### src/rtl/rx_bit_sync.sv
// rx_bit_sync: recovers bit timing from the demodulated stream, hunts the sync word, deframes characters.
// Build macro RXSYNC_NUDGE_EN replaces the hard phase snap on din edges with a +1/-1 cycle DPLL nudge.
module rx_bit_sync #(
    parameter int unsigned         BIT_DIV         = 32,
    parameter int unsigned         CHAR_BITS       = 14,
    parameter int unsigned         SYNC_LEN        = 7,
    parameter logic [SYNC_LEN-1:0] SYNC_WORD       = 7'b1110010,
    parameter int unsigned         CHARS_PER_FRAME = 8,
    parameter int unsigned         LOSS_BITS       = 20
) (
    input  logic                 clkIn,
    input  logic                 reset,
    input  logic                 din,
    output logic                 rec_bit_clk,
    output logic                 bit_strobe,
    output logic                 bit_data,
    output logic [CHAR_BITS-1:0] char_data,
    output logic                 char_valid,
    output logic                 locked,
    output logic                 lock_lost
);

    localparam int unsigned PH_W  = $clog2(BIT_DIV);
    localparam int unsigned HALF  = BIT_DIV / 2;
    localparam int unsigned BC_W  = $clog2(CHAR_BITS);
    localparam int unsigned CC_W  = $clog2(CHARS_PER_FRAME + 1);
    localparam int unsigned SIL_W = $clog2(LOSS_BITS + 1);

    typedef enum logic {HUNT, COLLECT} state_t;

    state_t                state, state_nxt;
    logic                  din_m, din_s, din_s_d;
    logic                  din_edge, strobe_c, sil_hit_c;
    logic [PH_W-1:0]       ph, ph_inc, ph_nxt;
    logic [SIL_W-1:0]      sil, sil_nxt;
    logic [SYNC_LEN-1:0]   hist, hist_nxt, hist_shift;
    logic [CHAR_BITS-1:0]  shreg, shreg_nxt, char_shift, char_data_nxt;
    logic [BC_W-1:0]       bit_cnt, bit_cnt_nxt;
    logic [CC_W-1:0]       char_cnt, char_cnt_nxt;
    logic                  char_valid_nxt, lock_lost_nxt;

    // Two-flop synchroniser plus one extra stage for edge detection
    always_ff @(posedge clkIn or posedge reset) begin
        if (reset) begin
            din_m   <= 1'b0;
            din_s   <= 1'b0;
            din_s_d <= 1'b0;
        end else begin
            din_m   <= din;
            din_s   <= din_m;
            din_s_d <= din_s;
        end
    end

    assign din_edge  = din_s ^ din_s_d;
    assign strobe_c  = (ph == PH_W'(HALF - 1)) && !din_edge;
    assign sil_hit_c = strobe_c && (sil == SIL_W'(LOSS_BITS - 1));
    assign ph_inc    = (ph == PH_W'(BIT_DIV - 1)) ? '0 : ph + PH_W'(1);

    // Phase tracking: the edge cycle counts as phase 0
    always_comb begin
        ph_nxt = ph_inc;
        if (din_edge) begin
`ifdef RXSYNC_NUDGE_EN
            if (ph >= PH_W'(HALF)) begin
                ph_nxt = ph;
            end else if (ph != '0) begin
                ph_nxt = ph + PH_W'(2);
            end
`else
            ph_nxt = PH_W'(1);
`endif
        end
    end

    always_comb begin
        sil_nxt = sil;
        if (din_edge) begin
            sil_nxt = '0;
        end else if (strobe_c && (sil != SIL_W'(LOSS_BITS))) begin
            sil_nxt = sil + SIL_W'(1);
        end
    end

    always_ff @(posedge clkIn or posedge reset) begin
        if (reset) begin
            state <= HUNT;
        end else begin
            state <= state_nxt;
        end
    end

    // Framer: silence abort takes priority over any bit arriving on the same strobe
    always_comb begin
        state_nxt      = state;
        hist_nxt       = hist;
        shreg_nxt      = shreg;
        bit_cnt_nxt    = bit_cnt;
        char_cnt_nxt   = char_cnt;
        char_data_nxt  = char_data;
        char_valid_nxt = 1'b0;
        lock_lost_nxt  = 1'b0;
        hist_shift     = {hist[SYNC_LEN-2:0], din_s};
        char_shift     = {shreg[CHAR_BITS-2:0], din_s};
        case (state)
            HUNT: begin
                if (strobe_c) begin
                    hist_nxt = hist_shift;
                    if (hist_shift == SYNC_WORD) begin
                        state_nxt    = COLLECT;
                        bit_cnt_nxt  = '0;
                        char_cnt_nxt = '0;
                    end
                end
            end
            COLLECT: begin
                if (sil_hit_c) begin
                    state_nxt     = HUNT;
                    hist_nxt      = '0;
                    bit_cnt_nxt   = '0;
                    char_cnt_nxt  = '0;
                    lock_lost_nxt = 1'b1;
                end else if (strobe_c) begin
                    shreg_nxt = char_shift;
                    if (bit_cnt == BC_W'(CHAR_BITS - 1)) begin
                        bit_cnt_nxt    = '0;
                        char_data_nxt  = char_shift;
                        char_valid_nxt = 1'b1;
                        if (char_cnt == CC_W'(CHARS_PER_FRAME - 1)) begin
                            state_nxt    = HUNT;
                            hist_nxt     = '0;
                            char_cnt_nxt = '0;
                        end else begin
                            char_cnt_nxt = char_cnt + CC_W'(1);
                        end
                    end else begin
                        bit_cnt_nxt = bit_cnt + BC_W'(1);
                    end
                end
            end
            default: state_nxt = HUNT;
        endcase
    end

    always_ff @(posedge clkIn or posedge reset) begin
        if (reset) begin
            ph          <= '0;
            sil         <= '0;
            hist        <= '0;
            shreg       <= '0;
            bit_cnt     <= '0;
            char_cnt    <= '0;
            rec_bit_clk <= 1'b0;
            bit_strobe  <= 1'b0;
            bit_data    <= 1'b0;
            char_data   <= '0;
            char_valid  <= 1'b0;
            locked      <= 1'b0;
            lock_lost   <= 1'b0;
        end else begin
            ph          <= ph_nxt;
            sil         <= sil_nxt;
            hist        <= hist_nxt;
            shreg       <= shreg_nxt;
            bit_cnt     <= bit_cnt_nxt;
            char_cnt    <= char_cnt_nxt;
            rec_bit_clk <= (ph_nxt < PH_W'(HALF));
            bit_strobe  <= strobe_c;
            if (strobe_c) begin
                bit_data <= din_s;
            end
            char_data   <= char_data_nxt;
            char_valid  <= char_valid_nxt;
            locked      <= (state_nxt == COLLECT);
            lock_lost   <= lock_lost_nxt;
        end
    end

endmodule

### config.mk
export PLATFORM = ihp-sg13g2
export DESIGN_NAME = rx_bit_sync
export DESIGN_NICKNAME = d
export VERILOG_FILES = /design/src/rtl/rx_bit_sync.sv
export SDC_FILE = /design/constraint.sdc
export NUM_CORES = 1
export LEC_CHECK = 0
export ABC_AREA = 1
export CAP_MARGIN = 20
export CORE_MARGIN = 20
export CORE_UTILIZATION = 35
export DETAILED_ROUTE_END_ITERATION = 6
export DONT_BUFFER_PORTS = 1
export PLACE_DENSITY = 0.56
export SLEW_MARGIN = 5
export SYNTH_ARGS = -nofsm -noshare
export SYNTH_HDL_FRONTEND = slang
export SYNTH_SLANG_ARGS = --single-unit
### constraint.sdc
create_clock -name clkIn -period 2.9 [get_ports clkIn]
set_clock_uncertainty 0.1 [all_clocks]
set_input_delay 0.145 -clock clkIn [delete_from_list [all_inputs] [get_ports clkIn]]
set_output_delay 0.145 -clock clkIn [all_outputs]
set_load 0.005 [all_outputs]
==> impl_results.rst, run 1 <==
.. list-table::
   :header-rows: 1

   * - Metric
     - Value
   * - Pwr per Cell Area
     - 350.8 nW/um^2
   * - Clock latency on the worst-skew pair
     - between 0.3 and 0.4 ns
   * - Reg2Reg Capture Point
     - char_data[2]
   * - Worst setup EP type
     - register
   * - Starting utilization of the core area
     - a little under two fifths
   * - Register-to-Register Setup Slack
     - 1.10 ns
   * - Full die area
     - around 24000 sq um
   * - Reg2Reg Depth
     - 10
   * - Final instance area
     - 5175 sq um
   * - Io pins
     - 23
   * - Post-synthesis register bit count
     - 60
   * - Share of the synthesized area in compound gates (AO/OA/AOI/OAI)
     - 7.707%
   * - Power consumption
     - around 1.8 mW
   * - Clock Sinks
     - 60
   * - Post-route DRC
     - 0
   * - Largest net degree at the start of global routing
     - 17
   * - Critical-path maximum fanout
     - 7
   * - Violations in the final reports
     - max-fanout violations
   * - Clock tree from TritonCTS
     - built
   * - Critical Path RT
     - around 3.0 ns
   * - Layout filler cell count
     - between 700 and 800
   * - Number of buffers added by the clock tree synthesis step
     - 17
   * - Drt first pass iters
     - 4
   * - Layout-stage area growth over the synthesis result
     - 11.02%
   * - Start point of the critical path
     - ph[0]
   * - Antenna violations before repair
     - 0
   * - Final period demand of the worst path
     - around 1.8 ns
   * - Num rows
     - 29
   * - Number of standard cells after synthesis
     - roughly 270
   * - Largest family of logic cells by synthesized area
     - simple AND/OR/NAND/NOR gates
   * - Commonest cells after routing, fill and taps aside
     - 60 x dfrbpq_1, 56 x nand2_1, 46 x inv_1, 25 x o21ai_1, 20 x buf_1
   * - DR vias/cell
     - around 5.8
   * - Antenna Nets Post-Route
     - 0
   * - Placeable core area
     - approximately 13000 sq um
   * - Total vias in the final route
     - ~1800
   * - Terminating pin of the worst hold path
     - din_s
   * - Proportion of netlist area held by the largest area contributor
     - ~63%
   * - Die Span X
     - about 160 um
   * - Largest cells by area after synthesis
     - dfrbpq_1 63%, nand2_1 8.7%, inv_1 4.9%
   * - Final Net Count
     - 309
   * - H-tree depth
     - 4
   * - Wire length of the first global-routing pass
     - 10.99 mm
   * - Max-cap violation count
     - 0
   * - Bufs on Longest Clock Path
     - 2
   * - Number of gates resized after CTS
     - 0
   * - Final antenna diode count
     - 0
   * - Placer congestion estimate
     - about 0.46
   * - Final cycle utilization of the critical path
     - 62.14%
   * - Classification of the worst-slack hold path
     - reg -> reg
   * - Clock transition at path regs
     - ~0.030 ns
   * - Combined area of all synthesized cells
     - ~4700 sq um
   * - Actual slew at the worst max-slew pin
     - 0.2780 ns
   * - Grt ovf
     - 0
   * - Crit Reg-Reg Startpoint
     - ph[0]
   * - Achievable frequency
     - between 0.5 and 0.6 GHz
   * - Detailed Place HPWL
     - slightly below 5 mm
   * - Number of global-route vias before repair
     - roughly 1900
   * - Simple logic cell fraction of the synthesized area
     - slightly above 20%
   * - Number of buffers added for setup after CTS
     - 0
   * - TAP cells
     - 0
   * - Height of the die
     - about 160 um
   * - Pins Over Slew Limit
     - 0
   * - Arrival time worst endpoint
     - approximately 1.9 ns
   * - Unique masters post-synth
     - 23
   * - Final Setup Violations
     - 0
   * - Post-place setup slack
     - roughly 1.1 ns
   * - Clock root cell
     - buf_4
   * - Post-Place Cells
     - 285
   * - Xor/xnor share of the synthesized area
     - approximately 1.6%
   * - Portion of netlist area occupied by mux cells
     - 0.7785%
   * - Worst hold path startpoint
     - din_m
   * - Leading cell type in the layout, fill and taps excluded
     - dfrbpq_1
   * - Total global routing track utilization
     - just over 4%
   * - IO Port Bufs
     - 0
   * - Setup ws final
     - approximately 1.1 ns
   * - Starting DRC count in detailed routing
     - ~110
   * - Number of cells on the worst hold path
     - 0
   * - Max-slew headroom
     - 88.91%
   * - Synth warn
     - 1
   * - Final design utilization
     - roughly 40%
   * - Cell taking the most area after synthesis
     - dfrbpq_1
   * - WL/cell
     - between 20 and 25 um
   * - Avg Inst Size Synth
     - between 15 and 20 sq um
   * - Sum of negative setup slack
     - 0 ns
   * - Multi-input combinational cell area
     - between 1000 and 1500 sq um
   * - Final Hold Fails
     - 0
   * - Path type of the worst setup path
     - reg -> reg
   * - Cell Area, Placed
     - 4728 sq um
   * - Leakage power of the design
     - 489.3 nW
   * - Pins over their fanout limit
     - 1
   * - Syn nets
     - between 200 and 300
   * - Fraction of layout cells with a size suffix above 1
     - slightly below 7%
   * - Post-layout instance count excluding filler cells
     - between 300 and 400
   * - Fin Hold WS
     - between 0.09 and 0.1 ns
   * - Total length of routed wires
     - approximately 6.6 mm
   * - Startpoint type of the worst setup path
     - register
   * - Worst-case vdd ir drop
     - just over 3 mV
   * - Seq/Total Area, Yosys
     - 63.06%
   * - Run status
     - complete, but fails checks
   * - Flip-flop and latch area
     - approximately 2900 sq um
   * - RSZ-0062 raised after global routing
     - no
[worst max-delay path by stage]
stage | slack, ns | end
global route | 0.84 | char_data[2]
global placement | 1.20 | char_data[9]
detailed placement | 1.10 | char_data[4]
CTS | 1.08 | char_data[3]
floorplan | 1.39 | bit_cnt[0]
finish | 1.10 | char_data[2]
[critical path: stages (launching register included)]
cell,delay [ns]
dfrbpq_1,0.21
nand2_1,0.10
nor3_1,0.13
nand3_1,0.28
nor2_2,0.12
nand2_2,0.13
nor2_2,0.15
buf_1,0.17
buf_1,0.16
nand2_1,0.07
o21ai_1,0.05
[cells in the mapped netlist]
cell,number
nor2_1,19
inv_1,42
buf_1,3
o21ai_1,25
nand2_1,56
a21oi_1,13
xnor2_1,4
nand3_1,18
nand2b_1,3
dfrbpq_1,60
mux2_1,2
nand2_2,1
nand4_1,5
nor2b_1,5
nor3_1,6
nor2_2,2
and3_1,1
buf_2,2
nand3b_1,1
a21oi_2,1
xor2_1,1
buf_4,1
buf_8,1
[registers in the layout, summed over array words and instances (netlist names)]
signal and count:
bit_data 1, din_m 1, char_data 14, locked 1, sil 5, bit_cnt 4, ph 5, shreg 13
char_valid 1, din_s 1, din_s_d 1, rec_bit_clk 1, lock_lost 1, char_cnt 4, hist 6, bit_strobe 1
[logic make-up (layout without fill, tap and decap cells)]
kind of cell	after synthesis	count (layout)
compound gates	39	39
xor+xnor	5	5
buf+inv	49	85
flops	60	60
mux	2	2
simple gates	117	117
[repair_timing]
| item | 4_1_cts | 5_1_grt |
|---|---|---|
| endpoints found under the setup margin | 0 | 0 |
| hold endpoints to repair | 2 | 0 |
| hold buffers | 2 | 0 |
[report_power, final]
group,internal [mW],total (mW),switching (mW)
logic,0.00807,0.0283,0.0202
registers,1.13,1.13,0.00501
clock network,0.419,0.653,0.234
[area by class of cell]
type | instances | area share, %
multi-input combinational | 163 | 27.35
timing repair buffer | 22 | 3.436
inverter | 42 | 4.418
clock inverter | 4 | 0.4208
clock buffer | 17 | 7.574
sequential | 60 | 56.80
[layer usage]
metal	GRT usage, %	vias up	wire [um]	part of all wire [%]
Metal5	0	-	0	0
Metal4	0.09569	0	87	1.3
Metal3	6.394	20	2855	43
Metal2	10.58	777	3627	55
Metal1	-	985	-	-
Note: power is estimated with default switching activity, not from simulation.
==> run 2, diff against run 1 <==
- PLACE_DENSITY: 0.56 -> 0.58
- clock period: 2.9 -> 1.6 ns (I/O delays scaled with it)
==> run 2 against run 1 <==
The run still ends with max-fanout violations unresolved. Fmax increased by 26%. Sequential cell count unchanged. Final cell count increased by 3.2%. Combinational power increased by 99%. Global-route usage increased by 0.10 points. Clock-buffer cell count unchanged.
==> impl_results.rst, run 2 (same netlist as run 1, synthesis figures left out) <==
.. list-table::
   :header-rows: 1

   * - Metric
     - Value
   * - DR vias/cell
     - 5.717 (-1.2%)
   * - Grt ovf
     - 0 (unchanged)
   * - Placeable core area
     - 12630 sq um (unchanged)
   * - Total length of routed wires
     - 6.839 mm (+4.1%)
   * - Starting DRC count in detailed routing
     - 80 (-25%)
   * - Worst setup EP type
     - register
   * - Crit Reg-Reg Startpoint
     - ph[0]
   * - Sum of negative setup slack
     - 0 ns (unchanged)
   * - Top Registers
     - char_data (14), shreg (13), hist (6)
   * - WL/cell
     - 21.51 um (+0.82%)
   * - Reg2Reg Capture Point
     - char_data[13]
   * - Reg2Reg Depth
     - 10 (unchanged)
   * - Final antenna diode count
     - 0 (unchanged)
   * - Sw power
     - 471.6 uW (+82%)
   * - Final Net Count
     - 319 (+3.2%)
   * - Max FFs per register
     - 14 (unchanged)
   * - Full die area
     - 24150 sq um (unchanged)
   * - Antenna violations before repair
     - 0 (unchanged)
   * - IO Port Bufs
     - 0 (unchanged)
   * - Num rows
     - 29 (unchanged)
   * - Height of the die
     - 155.4 um (unchanged)
   * - RSZ-0062 raised after global routing
     - no
   * - Critical Path RT
     - 1.70 ns (-1.30 ns)
   * - Final Hold Fails
     - 0 (unchanged)
   * - Combinational share of power
     - 1.7% (about the same)
   * - Worst hold path startpoint
     - din
   * - Pwr per Cell Area
     - 625.1 nW/um^2 (+78%)
   * - Wire length of the first global-routing pass
     - 11.22 mm (+2.2%)
   * - Amount of wire on Metal3 after detailed routing
     - 3.072 mm (+7.6%)
   * - Clock Sinks
     - 60 (unchanged)
   * - Share of total power consumed by net switching
     - 14.32% (+0.055 points)
   * - TAP cells
     - 0 (unchanged)
   * - Io pins
     - 23 (unchanged)
   * - Path type of the worst setup path
     - reg -> reg
   * - Final period demand of the worst path
     - 1.433 ns (-0.3696 ns)
   * - Max-cap violation count
     - 0 (unchanged)
   * - Final Setup Violations
     - 0 (unchanged)
   * - Worst-case vdd ir drop
     - 14.80 mV (+380%)
   * - Detailed Place HPWL
     - 4.932 mm (+2.0%)
   * - Placer congestion estimate
     - 0.4592 (-1.1%)
   * - Final cycle utilization of the critical path
     - 89.54% (+27 points)
   * - Achievable frequency
     - 0.6980 GHz (+26%)
   * - Leakage power of the design
     - 484.2 nW (-1.0%)
   * - Clock transition at path regs
     - 0.03 ns (about the same)
   * - Top reg by flops
     - char_data
   * - Leading cell type in the layout, fill and taps excluded
     - dfrbpq_1
   * - Metal2 wire length
     - 3.667 mm (+1.1%)
   * - Violations in the final reports
     - max-fanout violations
   * - Startpoint type of the worst setup path
     - register
   * - Total global routing track utilization
     - 4.240% (+0.10 points)
   * - Classification of the worst-slack hold path
     - in -> reg
   * - Antenna Nets Post-Route
     - 0 (unchanged)
   * - Largest net degree at the start of global routing
     - 17 (unchanged)
   * - Number of global-route vias before repair
     - 1857 (-0.85%)
   * - Metal4 WL post-DR
     - 99 um (+14%)
   * - Arrival time worst endpoint
     - 1.53 ns (-0.37 ns)
   * - Uppermost layer routed
     - Metal4
   * - Starting utilization of the core area
     - 36.91% (unchanged)
   * - Actual slew at the worst max-slew pin
     - 0.2189 ns (-0.05906 ns)
   * - Terminating pin of the worst hold path
     - din_m
   * - Pins over their fanout limit
     - 1 (unchanged)
   * - Critical-path maximum fanout
     - 5 (-2)
   * - Layout-stage area growth over the synthesis result
     - 13.04%
   * - Fraction of layout cells with a size suffix above 1
     - 7.862% (+1.0 points)
   * - Run status
     - complete, but fails checks
   * - H-tree depth
     - 4 (unchanged)
   * - Register-to-Register Setup Slack
     - 0.17 ns (-0.93 ns)
   * - Drt first pass iters
     - 4 (unchanged)
   * - Internal Power
     - 2.821 mW (+81%)
   * - Clock power share
     - 35.9% (about the same)
   * - Clock root cell
     - buf_4
   * - Power share of the sequential group
     - 62.4% (about the same)
   * - Post-route DRC
     - 0 (unchanged)
   * - Bufs on Longest Clock Path
     - 2 (unchanged)
   * - Die Span X
     - 155.4 um (unchanged)
   * - Clock latency on the worst-skew pair
     - 0.33 ns (about the same)
   * - Max-slew headroom
     - 91.27% (+2.4 points)
   * - Number of cells on the worst hold path
     - 1 (+1)
   * - Clock tree from TritonCTS
     - built
   * - Final design utilization
     - 41.72% (+0.75 points)
   * - Pins Over Slew Limit
     - 0 (unchanged)
   * - Number of buffers added by the clock tree synthesis step
     - 17 (unchanged)
   * - Commonest cells after routing, fill and taps aside
     - 60 x dfrbpq_1, 56 x nand2_1, 46 x inv_1, 26 x buf_1, 25 x o21ai_1
   * - Total vias in the final route
     - 1818 (+2.0%)
-- run 2: cell count changes in the layout (fill, tap and decap cells not counted) --
cell and delta:
buf_1 +6, buf_2 +3, buf_8 +1
-- run 2: area by class of cell --
type                    instances  area [sq um]
clock buffers                  17         391.9
clock inverters                 4         21.77
repair buffers                 32         272.2
multi-input cells             163          1415
fillers                       771          7359
flip-flops and latches         60          2939
inverters                      42         228.6
-- run 2: critical path, cell delays in order (launching register included) --
cell	delay, ns
dfrbpq_1	0.22
nand2_1	0.11
nor3_1	0.14
nand3_1	0.14
nor2_2	0.09
nand2_2	0.07
nor2_2	0.14
buf_8	0.12
buf_1	0.09
nand2_1	0.06
o21ai_1	0.04
-- run 2: worst max path at each step --
stage | to | start | depth (start not counted) | slack, ns
6_report | char_data[13] | ph[0] | 10 | 0.17
5_1_grt | bit_cnt[1] | ph[0] | 9 | 0.02
4_1_cts | char_data[7] | ph[0] | 9 | 0.14
3_5_place_dp | char_data[7] | ph[0] | 9 | 0.14
3_3_place_gp | char_cnt[3] | ph[0] | 8 | 0.25
2_1_floorplan | bit_cnt[0] | reset | 1 | 0.16
-- run 2: routing by layer --
metal,track usage (%),vias to the layer above
Metal5,0,-
Metal4,0,0
Metal3,6.774,9
Metal2,10.64,803
Metal1,-,1006
-- run 2: power groups by stage --
stage          clock (mW)  combinational (mW)  sequential [mW]
6_report             1.18              0.0562             2.05
5_1_grt              1.27              0.0636             2.05
4_1_cts              1.21              0.0577             2.05
3_5_place_dp            0              0.0543             2.07
3_3_place_gp            0              0.0540             2.07
2_1_floorplan           0              0.0334             2.07
-- run 2: repair_timing --
action                                  4_1_cts  5_1_grt
setup buffers                                 0        2
endpoints found under the hold margin         4        0
resized for setup                             0        2
hold buffers                                  2        0
endpoints found under the setup margin        0        6
-- run 2: stage by stage --
step / hold slack, ns / power [mW] / setup WS [ns] / cell area, sq um / instances
detailed placement: 0.01310 / 2.128 / 0.1424 / 4788 / 293
global placement: 0.01295 / 2.127 / 0.2470 / 4788 / 293
finish: 0.05121 / 3.293 / 0.1674 / 5269 / 318
floorplan: 0.01223 / 2.108 / 0.1595 / 4661 / 272
CTS: 0.04305 / 3.320 / 0.1367 / 5235 / 316
global route: 0.03240 / 3.391 / 0.01686 / 5269 / 318
==> run 3, diff against run 2 <==
- PLACE_DENSITY: 0.58 -> default
- PLACE_DENSITY_LB_ADDON: default -> 0.15
==> run 3 against run 2 <==
Clock-buffer cell count unchanged. Non-clock buffer count down 2. Register-to-register slack got worse by 0.03 ns. Critical path depth down 1. Worst setup slack worse by 0.027 ns. Critical path type unchanged. Combinational power about the same. Power barely moved. Clock power about the same. The run still ends with max-fanout violations unresolved. Via count is 0.94% lower.
==> impl_results.rst, run 3 (same netlist as run 1, synthesis figures left out) <==
.. list-table::
   :header-rows: 1

   * - Metric
     - Value
   * - Run status
     - complete, but fails checks
   * - Violations in the final reports
     - max-fanout violations
   * - Clock Sinks
     - 60 (unchanged)
   * - TAP cells
     - 0 (unchanged)
   * - Cell family contributing the most delay on the critical path
     - simple AND/OR/NAND/NOR gates
   * - Cell Area, Placed
     - 4781 sq um (-0.15%)
   * - Pins over their fanout limit
     - 1 (unchanged)
   * - Total global routing track utilization
     - 4.373% (+0.13 points)
   * - Internal Power
     - 2.821 mW (about the same)
   * - Fin Hold WS
     - 0.04055 ns (-0.01067 ns)
   * - Leakage power of the design
     - 480.9 nW (-0.68%)
   * - Final Net Count
     - 317 (-0.63%)
   * - Path type of the worst setup path
     - reg -> reg
   * - Full die area
     - 24150 sq um (unchanged)
   * - Commonest cells after routing, fill and taps aside
     - 60 x dfrbpq_1, 56 x nand2_1, 46 x inv_1, 25 x o21ai_1, 23 x buf_1
   * - Die Span X
     - 155.4 um (unchanged)
   * - Clock latency on the worst-skew pair
     - 0.33 ns (about the same)
   * - Startpoint type of the worst setup path
     - register
   * - Detailed Place HPWL
     - 5.057 mm (+2.5%)
   * - Largest net degree at the start of global routing
     - 17 (unchanged)
   * - Arrival time worst endpoint
     - 1.57 ns (+0.04 ns)
   * - Grt ovf
     - 0 (unchanged)
   * - Critical-path maximum fanout
     - 8 (+3)
   * - Power share of the sequential group
     - 62.4% (about the same)
   * - Max-slew headroom
     - 91.41% (+0.14 points)
   * - Number of buffers added by the clock tree synthesis step
     - 17 (unchanged)
   * - Worst hold path startpoint
     - din
   * - Starting utilization of the core area
     - 36.91% (unchanged)
   * - Clock root cell
     - buf_4
   * - Bufs on Longest Clock Path
     - 2 (unchanged)
   * - Worst setup EP type
     - register
   * - Actual slew at the worst max-slew pin
     - 0.2153 ns (-0.003623 ns)
   * - Share of total power consumed by net switching
     - 14.23% (-0.084 points)
   * - Clock transition at path regs
     - 0.03 ns (about the same)
   * - DR vias/cell
     - 5.699 (-0.31%)
   * - Num rows
     - 29 (unchanged)
   * - Total vias in the final route
     - 1801 (-0.94%)
   * - Metal4 WL post-DR
     - 2 um (-98%)
   * - Fraction of layout cells with a size suffix above 1
     - 8.544% (+0.68 points)
   * - Pwr per Cell Area
     - 624.9 nW/um^2 (about the same)
   * - Top Registers
     - char_data (14), shreg (13), hist (6)
   * - Leading cell type in the layout, fill and taps excluded
     - dfrbpq_1
   * - Reg2Reg Capture Point
     - shreg[9]
   * - Final Hold Fails
     - 0 (unchanged)
   * - Clock tree from TritonCTS
     - built
   * - Starting DRC count in detailed routing
     - 79 (-1.3%)
   * - H-tree depth
     - 4 (unchanged)
   * - Wire length of the first global-routing pass
     - 11.33 mm (+0.90%)
   * - Buffering stage count on the worst path with inverters included
     - 2 (unchanged)
   * - Max-cap violation count
     - 0 (unchanged)
   * - Final Setup Violations
     - 0 (unchanged)
   * - Combinational share of power
     - 1.7% (about the same)
   * - Achievable frequency
     - 0.6850 GHz (-1.9%)
   * - Drt first pass iters
     - 4 (unchanged)
   * - Total length of routed wires
     - 6.888 mm (+0.72%)
   * - IO Port Bufs
     - 0 (unchanged)
   * - Final instance area
     - 5265 sq um (about the same)
   * - Antenna violations before repair
     - 0 (unchanged)
   * - Cell chain of the critical path
     - nand2_1 -> nor3_2 -> nand3_1 -> nor2_2 -> nand2_2 -> buf_1 -> buf_1 -> nor2_1 -> a21oi_1
   * - Critical Path RT
     - 1.71 ns (about the same)
   * - Reg2Reg Depth
     - 9 (-1)
   * - Max FFs per register
     - 14 (unchanged)
   * - Io pins
     - 23 (unchanged)
   * - Post-route DRC
     - 0 (unchanged)
   * - Antenna Nets Post-Route
     - 0 (unchanged)
   * - Critical path's slowest cell
     - dfrbpq_1
   * - Most prevalent standard cell on the critical path
     - buf_1
   * - Placeable core area
     - 12630 sq um (unchanged)
   * - Final antenna diode count
     - 0 (unchanged)
   * - Amount of wire on Metal3 after detailed routing
     - 3.230 mm (+5.1%)
   * - Number of cells on the worst hold path
     - 1 (unchanged)
   * - Worst-case vdd ir drop
     - 8.390 mV (-43%)
   * - Worst path max stage delay
     - 0.20 ns (-0.02 ns)
   * - Top reg by flops
     - char_data
   * - Register-to-Register Setup Slack
     - 0.14 ns (-0.03 ns)
   * - WL/cell
     - 21.80 um (+1.4%)
   * - Sw power
     - 468.3 uW (-0.69%)
   * - Clock power share
     - 35.9% (about the same)
   * - Terminating pin of the worst hold path
     - din_m
   * - Metal2 wire length
     - 3.654 mm (-0.35%)
   * - Final period demand of the worst path
     - 1.460 ns (+0.02717 ns)
   * - Placer congestion estimate
     - 0.4676 (+1.8%)
   * - Crit Reg-Reg Startpoint
     - ph[0]
   * - Classification of the worst-slack hold path
     - in -> reg
   * - Number of global-route vias before repair
     - 1904 (+2.5%)
   * - Final cycle utilization of the critical path
     - 91.23% (+1.7 points)
   * - Pins Over Slew Limit
     - 0 (unchanged)
   * - Layout-stage area growth over the synthesis result
     - 12.96% (about the same)
   * - Sum of negative setup slack
     - 0 ns (unchanged)
   * - Height of the die
     - 155.4 um (unchanged)
## run 3: changes by cell type in the layout (fill, tap and decap cells not counted)
| cell | before | now |
|---|---|---|
| buf_4 | 1 | 4 |
| buf_2 | 3 | 2 |
| nor3_2 | 0 | 1 |
| nor3_1 | 6 | 5 |
| buf_1 | 26 | 23 |
| buf_8 | 17 | 16 |
## run 3: stage by stage
stage / total power, mW / setup WS [ns] / utilization [%] / cells
floorplan: 2.108 / 0.1595 / - / 272
global placement: 2.126 / 0.1617 / 37.86 / 292
detailed placement: 2.127 / 0.1031 / 37.86 / 292
CTS: 3.315 / 0.08339 / 41.39 / 315
global route: 3.390 / -0.01243 / 41.70 / 316
finish: 3.290 / 0.1402 / 41.70 / 316
## run 3: worst max-delay path by stage
stage               slack [ns]  cells after the start           end  startpoint
floorplan                 0.16                      1    bit_cnt[0]       reset
global placement          0.16                      9  char_data[9]       ph[0]
detailed placement        0.10                      9      shreg[1]       ph[0]
CTS                       0.08                      9  char_data[4]       ph[0]
global route             -0.01                      9  char_data[6]       ph[0]
finish                    0.14                      9      shreg[9]       ph[0]
## run 3: cell type report
| type | instances | area (sq um) |
|---|---|---|
| fill | 792 | 7363 |
| multi-input combinational | 163 | 1422 |
| inverter | 42 | 228.6 |
| clock buffer | 17 | 391.9 |
| timing repair buffer | 30 | 261.3 |
| clock inverter | 4 | 21.77 |
| sequential | 60 | 2939 |
## run 3: timing repair
item / 4_1_cts / 5_1_grt
resized for setup: 0 / 8
hold buffers: 2 / 0
setup endpoints to repair: 0 / 20
setup buffers: 0 / 1
endpoints found under the hold margin: 3 / 0
## run 3: power groups by stage
| stage | sequential (mW) | clock [mW] | combinational (mW) |
|---|---|---|---|
| after floorplan | 2.07 | 0 | 0.0334 |
| after detailed placement | 2.07 | 0 | 0.0533 |
| after global routing | 2.05 | 1.27 | 0.0654 |
| after CTS | 2.05 | 1.20 | 0.0562 |
| final | 2.05 | 1.18 | 0.0559 |
| after global placement | 2.07 | 0 | 0.0532 |
## run 3: per-layer routing
metal   up-vias  GRT usage, %  share of wire, %
Metal1      996             -                 -
Metal2      803         10.11                53
Metal3        2         7.650                47
Metal4        0             0             0.029
Metal5        -             0                 0
